File: src/rtl/slink_rx_pkt_assembler_if.sv
// S-Link RX packet assembler bus.
// Groups the byte-serial link-layer input and the RX application output of
// slink_rx_pkt_assembler into one bundle.
//   in_byte/in_valid/in_sop  : link layer -> assembler, one byte per cycle max
//   rx_sop/rx_data_id/rx_word_count/rx_app_data/rx_valid/rx_crc_corrupted
//                            : assembler -> application, one beat per pulse
//   rx_abort                 : assembler -> application, discarded-packet pulse
// The slave modport is the assembler's view; master is the surrounding logic.
interface slink_rx_pkt_assembler_if #(
  parameter int APP_DATA_WIDTH = 32
);
  logic [7:0]                in_byte;
  logic                      in_valid;
  logic                      in_sop;
  logic                      rx_sop;
  logic [7:0]                rx_data_id;
  logic [15:0]               rx_word_count;
  logic [APP_DATA_WIDTH-1:0] rx_app_data;
  logic                      rx_valid;
  logic                      rx_crc_corrupted;
  logic                      rx_abort;

  modport slave (
    input  in_byte, in_valid, in_sop,
    output rx_sop, rx_data_id, rx_word_count, rx_app_data,
           rx_valid, rx_crc_corrupted, rx_abort
  );

  modport master (
    output in_byte, in_valid, in_sop,
    input  rx_sop, rx_data_id, rx_word_count, rx_app_data,
           rx_valid, rx_crc_corrupted, rx_abort
  );
endinterface

File: src/rtl/slink_rx_pkt_assembler.sv
// S-Link RX packet assembler.
// Parses the byte-serial packet stream (DI, WC lo, WC hi, ECC, then for long
// packets WC payload bytes and CRC lo/hi), packs payload into
// APP_DATA_WIDTH-bit beats and checks the CRC-16 (reflected 0x8408, init
// 0xFFFF, no final XOR) over the payload. The last beat of a long packet is
// held until the CRC verdict is known.
// Ports:
//   link_clk      : clock
//   link_reset_n  : asynchronous active-low reset
//   enable        : low forces IDLE and clears all outputs (no abort pulse)
//   bus (slave)   : in_byte/in_valid/in_sop input, rx_* application output
module slink_rx_pkt_assembler #(
  parameter int APP_DATA_WIDTH = 32
) (
  input logic                     link_clk,
  input logic                     link_reset_n,
  input logic                     enable,
  slink_rx_pkt_assembler_if.slave bus
);

  localparam int NB = APP_DATA_WIDTH / 8;
  localparam int LW = (NB > 1) ? $clog2(NB) : 1;

  typedef enum logic [2:0] {
    ST_IDLE    = 3'd0,
    ST_HDR     = 3'd1,
    ST_PAYLOAD = 3'd2,
    ST_CRC_LO  = 3'd3,
    ST_CRC_HI  = 3'd4
  } state_t;

  // One byte step of the reflected CRC-16.
  function automatic logic [15:0] crc16_byte(input logic [15:0] crc_in,
                                             input logic [7:0]  data);
    logic [15:0] c;
    c = crc_in ^ {8'h00, data};
    for (int i = 0; i < 8; i++) begin
      c = c[0] ? ((c >> 1) ^ 16'h8408) : (c >> 1);
    end
    return c;
  endfunction

  // Packet tracking state
  state_t                    state_q,   state_d;
  logic [7:0]                di_q,      di_d;
  logic [15:0]               wc_q,      wc_d;
  logic [1:0]                hdr_cnt_q, hdr_cnt_d;
  logic [15:0]               rem_q,     rem_d;
  logic [LW-1:0]             lane_q,    lane_d;
  logic [APP_DATA_WIDTH-1:0] word_q,    word_d;
  logic                      first_q,   first_d;
  logic [15:0]               crc_q,     crc_d;
  logic [7:0]                crc_lo_q,  crc_lo_d;

  // Registered outputs
  logic                      rx_sop_q,   rx_sop_d;
  logic [7:0]                rx_di_q,    rx_di_d;
  logic [15:0]               rx_wc_q,    rx_wc_d;
  logic [APP_DATA_WIDTH-1:0] rx_data_q,  rx_data_d;
  logic                      rx_valid_q, rx_valid_d;
  logic                      rx_crc_q,   rx_crc_d;
  logic                      rx_abort_q, rx_abort_d;

  // Word with the current byte merged into its lane, and the decremented count.
  logic [APP_DATA_WIDTH-1:0] word_fill;
  logic [15:0]               rem_dec;
  logic                      lane_full;

  always_comb begin
    word_fill = word_q;
    for (int i = 0; i < NB; i++) begin
      if (lane_q == LW'(i)) begin
        word_fill[i*8 +: 8] = bus.in_byte;
      end
    end
  end

  assign rem_dec   = rem_q - 16'd1;
  assign lane_full = (lane_q == LW'(NB - 1));

  always_ff @(posedge link_clk or negedge link_reset_n) begin
    if (!link_reset_n) begin
      state_q    <= ST_IDLE;
      di_q       <= '0;
      wc_q       <= '0;
      hdr_cnt_q  <= '0;
      rem_q      <= '0;
      lane_q     <= '0;
      word_q     <= '0;
      first_q    <= 1'b0;
      crc_q      <= 16'hFFFF;
      crc_lo_q   <= '0;
      rx_sop_q   <= 1'b0;
      rx_di_q    <= '0;
      rx_wc_q    <= '0;
      rx_data_q  <= '0;
      rx_valid_q <= 1'b0;
      rx_crc_q   <= 1'b0;
      rx_abort_q <= 1'b0;
    end else begin
      state_q    <= state_d;
      di_q       <= di_d;
      wc_q       <= wc_d;
      hdr_cnt_q  <= hdr_cnt_d;
      rem_q      <= rem_d;
      lane_q     <= lane_d;
      word_q     <= word_d;
      first_q    <= first_d;
      crc_q      <= crc_d;
      crc_lo_q   <= crc_lo_d;
      rx_sop_q   <= rx_sop_d;
      rx_di_q    <= rx_di_d;
      rx_wc_q    <= rx_wc_d;
      rx_data_q  <= rx_data_d;
      rx_valid_q <= rx_valid_d;
      rx_crc_q   <= rx_crc_d;
      rx_abort_q <= rx_abort_d;
    end
  end

  always_comb begin
    state_d    = state_q;
    di_d       = di_q;
    wc_d       = wc_q;
    hdr_cnt_d  = hdr_cnt_q;
    rem_d      = rem_q;
    lane_d     = lane_q;
    word_d     = word_q;
    first_d    = first_q;
    crc_d      = crc_q;
    crc_lo_d   = crc_lo_q;
    rx_sop_d   = 1'b0;
    rx_valid_d = 1'b0;
    rx_crc_d   = 1'b0;
    rx_abort_d = 1'b0;
    rx_di_d    = rx_di_q;
    rx_wc_d    = rx_wc_q;
    rx_data_d  = rx_data_q;

    if (!enable) begin
      state_d   = ST_IDLE;
      di_d      = '0;
      wc_d      = '0;
      hdr_cnt_d = '0;
      rem_d     = '0;
      lane_d    = '0;
      word_d    = '0;
      first_d   = 1'b0;
      crc_d     = 16'hFFFF;
      crc_lo_d  = '0;
      rx_di_d   = '0;
      rx_wc_d   = '0;
      rx_data_d = '0;
    end else if (bus.in_valid && bus.in_sop) begin
      // A DI byte always starts a fresh packet; anything in flight is dropped.
      rx_abort_d = (state_q != ST_IDLE);
      di_d       = bus.in_byte;
      wc_d       = '0;
      hdr_cnt_d  = '0;
      rem_d      = '0;
      lane_d     = '0;
      word_d     = '0;
      first_d    = 1'b1;
      crc_d      = 16'hFFFF;
      state_d    = ST_HDR;
    end else if (bus.in_valid) begin
      case (state_q)
        ST_IDLE: begin
          // Stray bytes outside a packet are ignored.
        end

        ST_HDR: begin
          case (hdr_cnt_q)
            2'd0: begin
              wc_d[7:0] = bus.in_byte;
              hdr_cnt_d = 2'd1;
            end
            2'd1: begin
              wc_d[15:8] = bus.in_byte;
              hdr_cnt_d  = 2'd2;
            end
            default: begin
              // ECC byte: consumed, not checked.
              hdr_cnt_d = 2'd0;
              if (di_q <= 8'h1F) begin
                rx_valid_d = 1'b1;
                rx_sop_d   = 1'b1;
                rx_di_d    = di_q;
                rx_wc_d    = wc_q;
                rx_data_d  = '0;
                state_d    = ST_IDLE;
              end else if (wc_q != 16'd0) begin
                rem_d   = wc_q;
                state_d = ST_PAYLOAD;
              end else begin
                state_d = ST_CRC_LO;
              end
            end
          endcase
        end

        ST_PAYLOAD: begin
          crc_d  = crc16_byte(crc_q, bus.in_byte);
          rem_d  = rem_dec;
          word_d = word_fill;
          if (rem_dec == 16'd0) begin
            // Last payload byte: keep the (possibly full) word for the final
            // beat, which waits for the CRC verdict.
            state_d = ST_CRC_LO;
          end else if (lane_full) begin
            rx_valid_d = 1'b1;
            rx_sop_d   = first_q;
            rx_di_d    = di_q;
            rx_wc_d    = wc_q;
            rx_data_d  = word_fill;
            first_d    = 1'b0;
            word_d     = '0;
            lane_d     = '0;
          end else begin
            lane_d = lane_q + LW'(1);
          end
        end

        ST_CRC_LO: begin
          crc_lo_d = bus.in_byte;
          state_d  = ST_CRC_HI;
        end

        ST_CRC_HI: begin
          rx_valid_d = 1'b1;
          rx_sop_d   = first_q;
          rx_di_d    = di_q;
          rx_wc_d    = wc_q;
          rx_data_d  = word_q;
          rx_crc_d   = (crc_q != {bus.in_byte, crc_lo_q});
          state_d    = ST_IDLE;
        end

        default: begin
          state_d = ST_IDLE;
        end
      endcase
    end
  end

  assign bus.rx_sop           = rx_sop_q;
  assign bus.rx_data_id       = rx_di_q;
  assign bus.rx_word_count    = rx_wc_q;
  assign bus.rx_app_data      = rx_data_q;
  assign bus.rx_valid         = rx_valid_q;
  assign bus.rx_crc_corrupted = rx_crc_q;
  assign bus.rx_abort         = rx_abort_q;

endmodule

File: src/flat_wrapper.sv
// flat-port wrapper written by rule: the top's interface ports become plain ports
module slink_rx_pkt_assembler_flat 
#(
  parameter int APP_DATA_WIDTH = 32
)
  (link_clk, link_reset_n, enable, bus_in_byte, bus_in_valid, bus_in_sop, bus_rx_sop, bus_rx_data_id, bus_rx_word_count, bus_rx_app_data, bus_rx_valid, bus_rx_crc_corrupted, bus_rx_abort);
  slink_rx_pkt_assembler_if #(.APP_DATA_WIDTH(APP_DATA_WIDTH)) bus_i ();
  input logic link_clk;
  input logic link_reset_n;
  input logic enable;
  input wire logic [$bits(bus_i.in_byte)-1:0] bus_in_byte;
  input wire logic [$bits(bus_i.in_valid)-1:0] bus_in_valid;
  input wire logic [$bits(bus_i.in_sop)-1:0] bus_in_sop;
  output wire logic [$bits(bus_i.rx_sop)-1:0] bus_rx_sop;
  output wire logic [$bits(bus_i.rx_data_id)-1:0] bus_rx_data_id;
  output wire logic [$bits(bus_i.rx_word_count)-1:0] bus_rx_word_count;
  output wire logic [$bits(bus_i.rx_app_data)-1:0] bus_rx_app_data;
  output wire logic [$bits(bus_i.rx_valid)-1:0] bus_rx_valid;
  output wire logic [$bits(bus_i.rx_crc_corrupted)-1:0] bus_rx_crc_corrupted;
  output wire logic [$bits(bus_i.rx_abort)-1:0] bus_rx_abort;
  assign bus_i.in_byte = bus_in_byte;
  assign bus_i.in_valid = bus_in_valid;
  assign bus_i.in_sop = bus_in_sop;
  assign bus_rx_sop = bus_i.rx_sop;
  assign bus_rx_data_id = bus_i.rx_data_id;
  assign bus_rx_word_count = bus_i.rx_word_count;
  assign bus_rx_app_data = bus_i.rx_app_data;
  assign bus_rx_valid = bus_i.rx_valid;
  assign bus_rx_crc_corrupted = bus_i.rx_crc_corrupted;
  assign bus_rx_abort = bus_i.rx_abort;
  slink_rx_pkt_assembler #(.APP_DATA_WIDTH(APP_DATA_WIDTH)) u_core (.link_clk(link_clk), .link_reset_n(link_reset_n), .enable(enable), .bus(bus_i));
endmodule
File: config.mk
export PLATFORM = asap7
export DESIGN_NAME = slink_rx_pkt_assembler_flat
export DESIGN_NICKNAME = d
export VERILOG_FILES = /design/src/rtl/slink_rx_pkt_assembler_if.sv /design/src/rtl/slink_rx_pkt_assembler.sv /design/src/flat_wrapper.sv
export SDC_FILE = /design/constraint.sdc
export NUM_CORES = 1
export LEC_CHECK = 0
export BUFFER_PORTS_ARGS = -buffer_cell BUFx2_ASAP7_75t_R
export CAP_MARGIN = 40
export CELL_PAD_IN_SITES_DETAIL_PLACEMENT = 1
export CELL_PAD_IN_SITES_GLOBAL_PLACEMENT = 2
export CORE_MARGIN = 1
export CORE_UTILIZATION = 39
export CORNER = TC
export CTS_CLUSTER_SIZE = 24
export DETAILED_ROUTE_END_ITERATION = 10
export PLACE_DENSITY_LB_ADDON = 0.1
export SLEW_MARGIN = 20
export SYNTH_ARGS = -nofsm -noshare
export SYNTH_HDL_FRONTEND = slang
export SYNTH_SLANG_ARGS = --single-unit
File: constraint.sdc
# times in ps, capacitances in fF
create_clock -name link_clk -period 380 [get_ports link_clk]
set_input_delay 19 -clock link_clk [delete_from_list [all_inputs] [get_ports link_clk]]
set_output_delay 19 -clock link_clk [all_outputs]
set_load 2 [all_outputs]
==> results of run 1 <==
## logic make-up after synthesis
kind of cell / Yosys count / synth area share [%]
xor+xnor: 48 / 5.755
other cells: 1 / 0.03258
compound gates: 308 / 28.82
simple gates: 149 / 10.41
flops: 164 / 46.30
buf+inv: 208 / 8.676
## layer usage
| layer | vias up | track usage (%) |
|---|---|---|
| M1 | 3437 | - |
| M2 | 5541 | 23.09 |
| M3 | 423 | 18.34 |
| M4 | 57 | 1.621 |
| M5 | 0 | 2.031 |
| M6 | 0 | 0 |
| M7 | - | 0 |
## area by class of cell
class	count	area, µm²
repair buffers	140	11.36
flip-flops and latches	164	62.17
clock inverters	9	0.8748
multi-input cells	505	60.49
tie cells	164	7.173
inverters	140	6.124
clock buffers	22	4.068
well taps	136	3.966
fillers	2152	183.8
## synth_stat cells, drive strengths merged
cell | count | share of area [%]
NOR2 | 12 | 0.78
OR5 | 2 | 0.17
OA21 | 42 | 3.2
AND3 | 21 | 1.4
OA211 | 45 | 3.9
AND5 | 6 | 0.52
OAI22 | 10 | 1.1
NAND2 | 29 | 1.9
XNOR2 | 30 | 3.6
AOI22 | 17 | 1.8
XOR2 | 18 | 2.2
OR2 | 5 | 0.33
OR4 | 5 | 0.38
AO221 | 3 | 0.33
TIEHI | 1 | 0.033
OR3 | 4 | 0.26
OA22 | 1 | 0.11
DFFASRHQN | 164 | 46
AO21 | 62 | 4.3
OAI21 | 9 | 0.78
AND2 | 41 | 2.7
AOI21 | 9 | 0.78
AO22 | 17 | 1.7
INV | 140 | 4.6
AO32 | 61 | 5.3
AO211 | 32 | 5.6
BUF | 68 | 4.1
AND4 | 20 | 1.5
NAND3 | 4 | 0.48
## flip-flops by register name, indices dropped and copies added, names as in the netlist
register / flops
u_core.bus.rx_sop: 1
u_core.crc_lo_q: 8
u_core.bus.rx_data_id: 8
u_core.di_q: 8
u_core.bus.rx_app_data: 32
u_core.wc_q: 16
u_core.lane_q: 2
u_core.bus.rx_word_count: 16
u_core.rem_q: 16
u_core.bus.rx_crc_corrupted: 1
u_core.bus.rx_abort: 1
u_core.crc_q: 16
u_core.hdr_cnt_q: 2
u_core.first_q: 1
u_core.word_q: 32
u_core.state_q: 3
u_core.bus.rx_valid: 1
## tightest hold or removal path, stage by stage
cell	delay (ps)
BUFx2	15
BUFx2	38
AO22x1	31
## metrics by stage
step | util, % | setup WS (ps) | cell area (µm²)
2_1_floorplan | - | 7.698 | 141.4
3_3_place_gp | 43.86 | 2.072 | 149.2
3_5_place_dp | 43.86 | 3.586 | 149.2
4_1_cts | 45.82 | 0.4320 | 155.8
5_1_grt | 45.94 | -0.9159 | 156.2
6_report | 45.94 | 8.266 | 156.2
## repair_timing
item,CTS,global route
hold endpoints to repair,122,9
endpoints found under the setup margin,0,78
setup buffers,0,1
hold buffers,22,2
## how the worst max path moves through the flow
stage	start	end	cells past startpoint
global placement	u_core.rem_q[1]	u_core.state_q[0]	7
finish	u_core.rem_q[3]	u_core.bus.rx_app_data[6]	9
CTS	u_core.rem_q[1]	u_core.state_q[0]	7
detailed placement	u_core.rem_q[1]	u_core.word_q[22]	7
global route	u_core.rem_q[4]	u_core.word_q[15]	7
floorplan	u_core.rem_q[1]	u_core.state_q[0]	9
## where the power goes
| group | total, mW | leakage (nW) | internal, mW | switching, mW |
|---|---|---|---|---|
| Clock | 0.439 | 7.03 | 0.231 | 0.208 |
| Combinational | 0.607 | 80.6 | 0.280 | 0.327 |
| Sequential | 0.448 | 25.3 | 0.420 | 0.0281 |
| Total | 1.49 | 113 | 0.930 | 0.563 |
## cell usage in the layout (no fill, tap or decap), types with 5 or more instances in the layout
cell,Yosys,routed
AND2x2,40,40
AND3x1,21,21
AND4x1,20,18
AND5x1,6,6
AO211x2,32,32
AO21x1,41,39
AO21x2,21,23
AO22x1,17,17
AO32x1,61,61
AOI21x1,9,9
AOI22x1,17,17
BUFx10,0,17
BUFx2,59,97
BUFx3,0,36
BUFx6f,6,6
DFFASRHQNx1,164,164
INVx1,140,140
NAND2x1,29,29
NOR2x1,12,12
OA211x2,45,45
OA21x2,42,42
OAI21x1,9,9
OAI22x1,10,10
OR2x2,5,5
OR4x1,5,5
TIEHIx1,1,164
XNOR2x2,30,30
XOR2x2,16,16
==> summary.md, run 1 <==
| Metric | Value |
|---|---|
| Critical path class | `reg -> reg` |
| Setup_tns | `0 ps` |
| Largest net degree at the start of global routing | `59` |
| Crit Path Max Fanout | `18` |
| Nets@finish | `1145` |
| TritonCTS clock tree | `built` |
| Reg2reg path depth | `9` |
| Critical path data arrival time | `439 ps` |
| Crit path launch type | `register` |
| Endpoints failing setup | `0` |
| Worst setup EP type | `register` |
| M3 wire length | `1572 µm` |
| Outcome | `completed` |
| CP dominant cell by count | `AND4x1` |
| Total of max-cap violations | `0` |
| Post-synthesis sequential area ratio | `46.30%` |
| Worst-path cell chain | `BUFx3, AND4x1, AND5x1, AND4x1, OA211x2, AO21x2, BUFx6f, AO211x2, OA21x2` |
| Post-synthesis cell type count | `34` |
| WP data required | `447 ps` |
| CTS sink cnt | `164` |
| Wire per inst | `2.507 µm` |
| Syn Inst Count | `878` |
| Worst Hold Path Cells | `3` |
| Pwr Density | `9561 nW/µm²` |
| Hold Path Sink | `u_core.wc_q[11]` |
| Final Hold Viols | `0` |
| Core Box Area | `340.1 µm²` |
| Clock buffer depth | `2` |
| M4 WL | `196 µm` |
| Worst path top cell family by delay | `compound AO/OA/AOI/OAI gates` |
| Dpl hpwl | `2183 µm` |
| Final worst-path cycle share | `97.82%` |
| Layout Skew | `7.003 ps` |
| CP bufs+invs | `2` |
| Finished Layout Cells | `1280` |
| FF-to-FF End | `u_core.bus.rx_app_data[6]` |
| Area Growth Syn to Fin | `16.35%` |
| Layout cell share with drive strength beyond 1 | `35.84%` |
| # IOs | `73` |
| #FFs+latches synth | `164` |
| Antenna cells | `0` |
| Die height | `20.55 µm` |
| Starting Density | `39.48%` |
| VDD IR max | `0.003257 V` |
| Worst-skew pair later-pin latency | `87 ps` |
| M2 Wirelength | `1379 µm` |
| First-pass GRT wire length | `4917 µm` |
| Post-layout min period | `371.7 ps` |
| H-tree Lvls | `4` |
| Die width | `20.55 µm` |
| Design Power | `1.494 mW` |
| Total wire length | `3209 µm` |
| Max Used Layer | `M5` |
| Yosys warnings | `1` |
| Mapped Area | `134.3 µm²` |
| CTS Buf Count | `17` |
| Core Rows | `68` |
| Die area | `422.5 µm²` |
| # port buffers | `72` |
| All-Layer GR Usage | `9.226%` |
| DRT Pass-1 Iters | `4` |
| Via Count | `9458` |
| Worst slew pin tran | `162.7 ps` |
| Vias per Instance | `7.389` |
| Syn Area/Cell | `0.1529 µm²` |
| RD Place Congestion | `0.5841` |
| Max incr delay on CP | `61 ps` |
| Placed Cells incl. Taps | `1223` |
| R2R setup slack | `8 ps` |
| Total gr overflow | `0` |
| Max frequency | `2.690 GHz` |
| Worst-path clk slew | `19 ps` |
| ANT nets after route | `0` |
| Worst R2R Start | `u_core.rem_q[3]` |
| HP Start | `bus_in_byte[3]` |
| Drt drc | `0` |
| Clock Tree Root | `BUFx4` |
| Leakage | `112.9 nW` |
| Hold WS | `2.546 ps` |
| Hold WC Path Type | `in -> reg` |
| Fin. max-slew vios | `0` |
| Vias in the first global route | `8563` |
| Initial DRC count | `226` |
| Slew headroom | `49.16%` |
| Slowest-stage cell, CP | `DFFASRHQNx1` |
Power figures use the tool's default switching activity.
==> run 2, diff against run 1 <==
Settings changed: ABC_AREA set to 1, CORE_UTILIZATION 39 to 38, PLACE_DENSITY set to 0.8, PLACE_DENSITY_LB_ADDON 0.1 to not set.
==> run 2 against run 1 <==
Cell count up 21%; synthesized area increased by 13%; maximum frequency is 4.0% lower; count of clock-buffer cells in the layout increased by 2; the flow now finishes with violations (setup timing); final area is 15% higher; highest routed layer unchanged; clock skew decreased by 0.76 ps; register-to-register slack worse by 16 ps.
==> summary.md, run 2 <==
| Metric | Value |
|---|---|
| Final Hold Viols | `0` |
| Leading cell types by count after synthesis | `164 x DFFASRHQNx1, 163 x INVx1, 160 x NAND2x1` |
| WP data required | `447 ps` |
| Crit Path Max Fanout | `12` |
| Starting Density | `38.59%` |
| Worst-path cell chain | `NAND2x1, NOR2x2, NAND2x1, NOR2x1, XOR2x2, NOR2x1, NAND2x1, OAI21x1, AOI21x1, BUFx6f, BUFx24, NAND2x2, NAND2x2` |
| Total of max-cap violations | `0` |
| DP Area | `168.6 µm²` |
| Top-count cell post-synth | `DFFASRHQNx1` |
| Layout cell share with drive strength beyond 1 | `27.89%` |
| Worst-skew pair later-pin latency | `88 ps` |
| H-tree Lvls | `4` |
| CTS Buf Count | `17` |
| RD Place Congestion | `0.5678` |
| Vias in the first global route | `9591` |
| Total wire length | `3449 µm` |
| Critical path class | `reg -> reg` |
| Violated checks | `setup timing` |
| #FFs+latches synth | `164` |
| Top_reg_cell synth | `DFFASRHQNx1` |
| ANT nets after route | `0` |
| Pwr Density | `6513 nW/µm²` |
| Reg2reg path depth | `13` |
| Fin. max-slew vios | `0` |
| CP bufs+invs | `2` |
| # port buffers | `72` |
| Hold WC Path Type | `in -> async` |
| Design Power | `1.174 mW` |
| Wire per inst | `2.228 µm` |
| Post-route cell area | `180.3 µm²` |
| Post-layout min period | `387.4 ps` |
| Area contributors post-synth | `DFFASRHQNx1 41%, NAND2x1 9.3%, NAND2x2 8.2%` |
| DRT Pass-1 Iters | `4` |
| Slowest-stage cell, CP | `DFFASRHQNx1` |
| Worst setup EP type | `register` |
| WP depth | `13` |
| Die width | `21.95 µm` |
| All-Layer GR Usage | `8.759%` |
| Slew headroom | `54.77%` |
| Top cell type's share of synthesized area | `41.13%` |
| Initial DRC count | `317` |
| Worst path top cell family by delay | `simple AND/OR/NAND/NOR gates` |
| Max incr delay on CP | `74 ps` |
| Leakage | `144.3 nW` |
| Final worst-path cycle share | `101.9%` |
| Unrepaired setup endpoints after global routing | `yes` |
| Layout Skew | `6.247 ps` |
| Yosys warnings | `1` |
| Clock buffer depth | `2` |
| Syn Area/Cell | `0.1387 µm²` |
| Core Rows | `73` |
| Worst slew pin tran | `144.7 ps` |
| Hold WS | `2.482 ps` |
| CTS sink cnt | `164` |
| Core Box Area | `391.7 µm²` |
| Synth async-reset ratio | `100.0%` |
| Endpoints failing setup | `50` |
| CP dominant cell by count | `NAND2x1` |
| Area Growth Syn to Fin | `19.27%` |
| First-pass GRT wire length | `5332 µm` |
| Finished Layout Cells | `1548` |
| Util after Layout | `46.03%` |
| Drt drc | `0` |
| Die height | `21.95 µm` |
| Yosys top cell by area | `DFFASRHQNx1` |
| Placed Cells incl. Taps | `1470` |
| Die area | `481.6 µm²` |
| Max frequency | `2.582 GHz` |
| Critical path data arrival time | `455 ps` |
| Largest net degree at the start of global routing | `64` |
| Total gr overflow | `0` |
| Setup WS post-layout | `-7.366 ps` |
| Crit path launch type | `register` |
| Dpl hpwl | `2443 µm` |
| Worst-path clk slew | `17 ps` |
| Post-synthesis sequential area ratio | `41.13%` |
| Setup_tns | `-154.2 ps` |
| Outcome | `finished, violations left` |
| Most frequent cells in the layout | `164 x DFFASRHQNx1, 164 x TIEHIx1, 163 x INVx1` |
| Place WS | `-5.107 ps` |
| Syn Inst Count | `1090` |
| VDD IR max | `0.002975 V` |
| # IOs | `73` |
| Post-synthesis cell type count | `38` |
| Mapped Area | `151.2 µm²` |
| Antenna cells | `0` |
| TritonCTS clock tree | `built` |
| Fill count | `2515` |
| Nets@finish | `1402` |
| Vias per Instance | `6.702` |
| Via Count | `10374` |
| Clock Tree Root | `BUFx4` |
[run 2: cell types whose count changed after synthesis, moves of 16 or more]
cell,change
NAND2x1,+131
NAND2x2,+85
NOR2x1,+85
OA211x2,-42
AO211x2,-32
OA21x2,-31
AO21x1,+29
AO32x1,-25
AND2x2,-24
INVx1,+23
OAI22x1,+23
AO21x2,-21
OAI21x1,+16
[run 2: path summary, 6_finish.rpt]
check / from / to / slack, ps
worst max-delay path: u_core.rem_q[3] / u_core.bus.rx_app_data[14] / -7
worst min-delay path: link_reset_n / u_core.wc_q[5] / 2
worst max register to register: u_core.rem_q[3] / u_core.bus.rx_app_data[14] / -7
worst min register to register: u_core.first_q / u_core.first_q / 57
max in group asynchronous: link_reset_n / u_core.crc_q[11] / 265
min in group link_clk: bus_in_byte[5] / u_core.di_q[5] / 4
[run 2: power by group]
part,total [mW],switching [mW],internal (mW)
sequential,0.348,0.0143,0.333
combinational,0.365,0.220,0.145
clock,0.462,0.205,0.256
[run 2: worst reg2reg max path: cells and delay by family (launching register included)]
| kind | cells | stage delay, ps |
|---|---|---|
| XOR/XNOR | 1 | 37 |
| AND/OR/NAND/NOR | 8 | 157 |
| AO/OA/AOI/OAI | 2 | 36 |
| flip-flops | 1 | 74 |
| buffers and inverters | 2 | 64 |
[run 2: metal layers]
| metal | wire, µm | GRT usage [%] | vias up |
|---|---|---|---|
| M7 | 0 | 0 | - |
| M2 | 1470 | 22.23 | 5957 |
| M5 | 45 | 1.553 | 0 |
| M1 | - | - | 3921 |
| M6 | 0 | 0 | 0 |
| M4 | 252 | 1.954 | 55 |
| M3 | 1680 | 17.05 | 441 |
[run 2: final cells by class]
class                      instances  area [µm²]  share of cell area (%)
clock buffer                      24       4.578                   2.539
clock inverter                     8      0.9477                  0.5256
inverter                         165       7.246                   4.019
multi-input combinational        695       76.40                   42.37
sequential                       164       62.17                   34.48
tap                              146       4.257                   2.361
tie                              164       7.173                   3.979
timing repair buffer             182       17.53                   9.720
[run 2: logic make-up (layout without fill, tap and decap cells)]
| kind of cell | Yosys count | count (layout) | synth area share (%) |
|---|---|---|---|
| simple gates | 436 | 436 | 29.32 |
| buf+inv | 230 | 379 | 8.729 |
| compound gates | 218 | 218 | 16.43 |
| flops | 164 | 164 | 41.13 |
| xor+xnor | 41 | 41 | 4.369 |
| other cells | 1 | 164 | 0.02894 |
[run 2: what timing repair did]
| item | 4_1_cts | 5_1_grt |
|---|---|---|
| cloned | 0 | 6 |
| hold endpoints to repair | 85 | 1 |
| resized for setup | 4 | 33 |
| hold buffers | 27 | 1 |
| pin swaps | 2 | 8 |
| setup buffers | 1 | 9 |
| endpoints found under the setup margin | 53 | 88 |
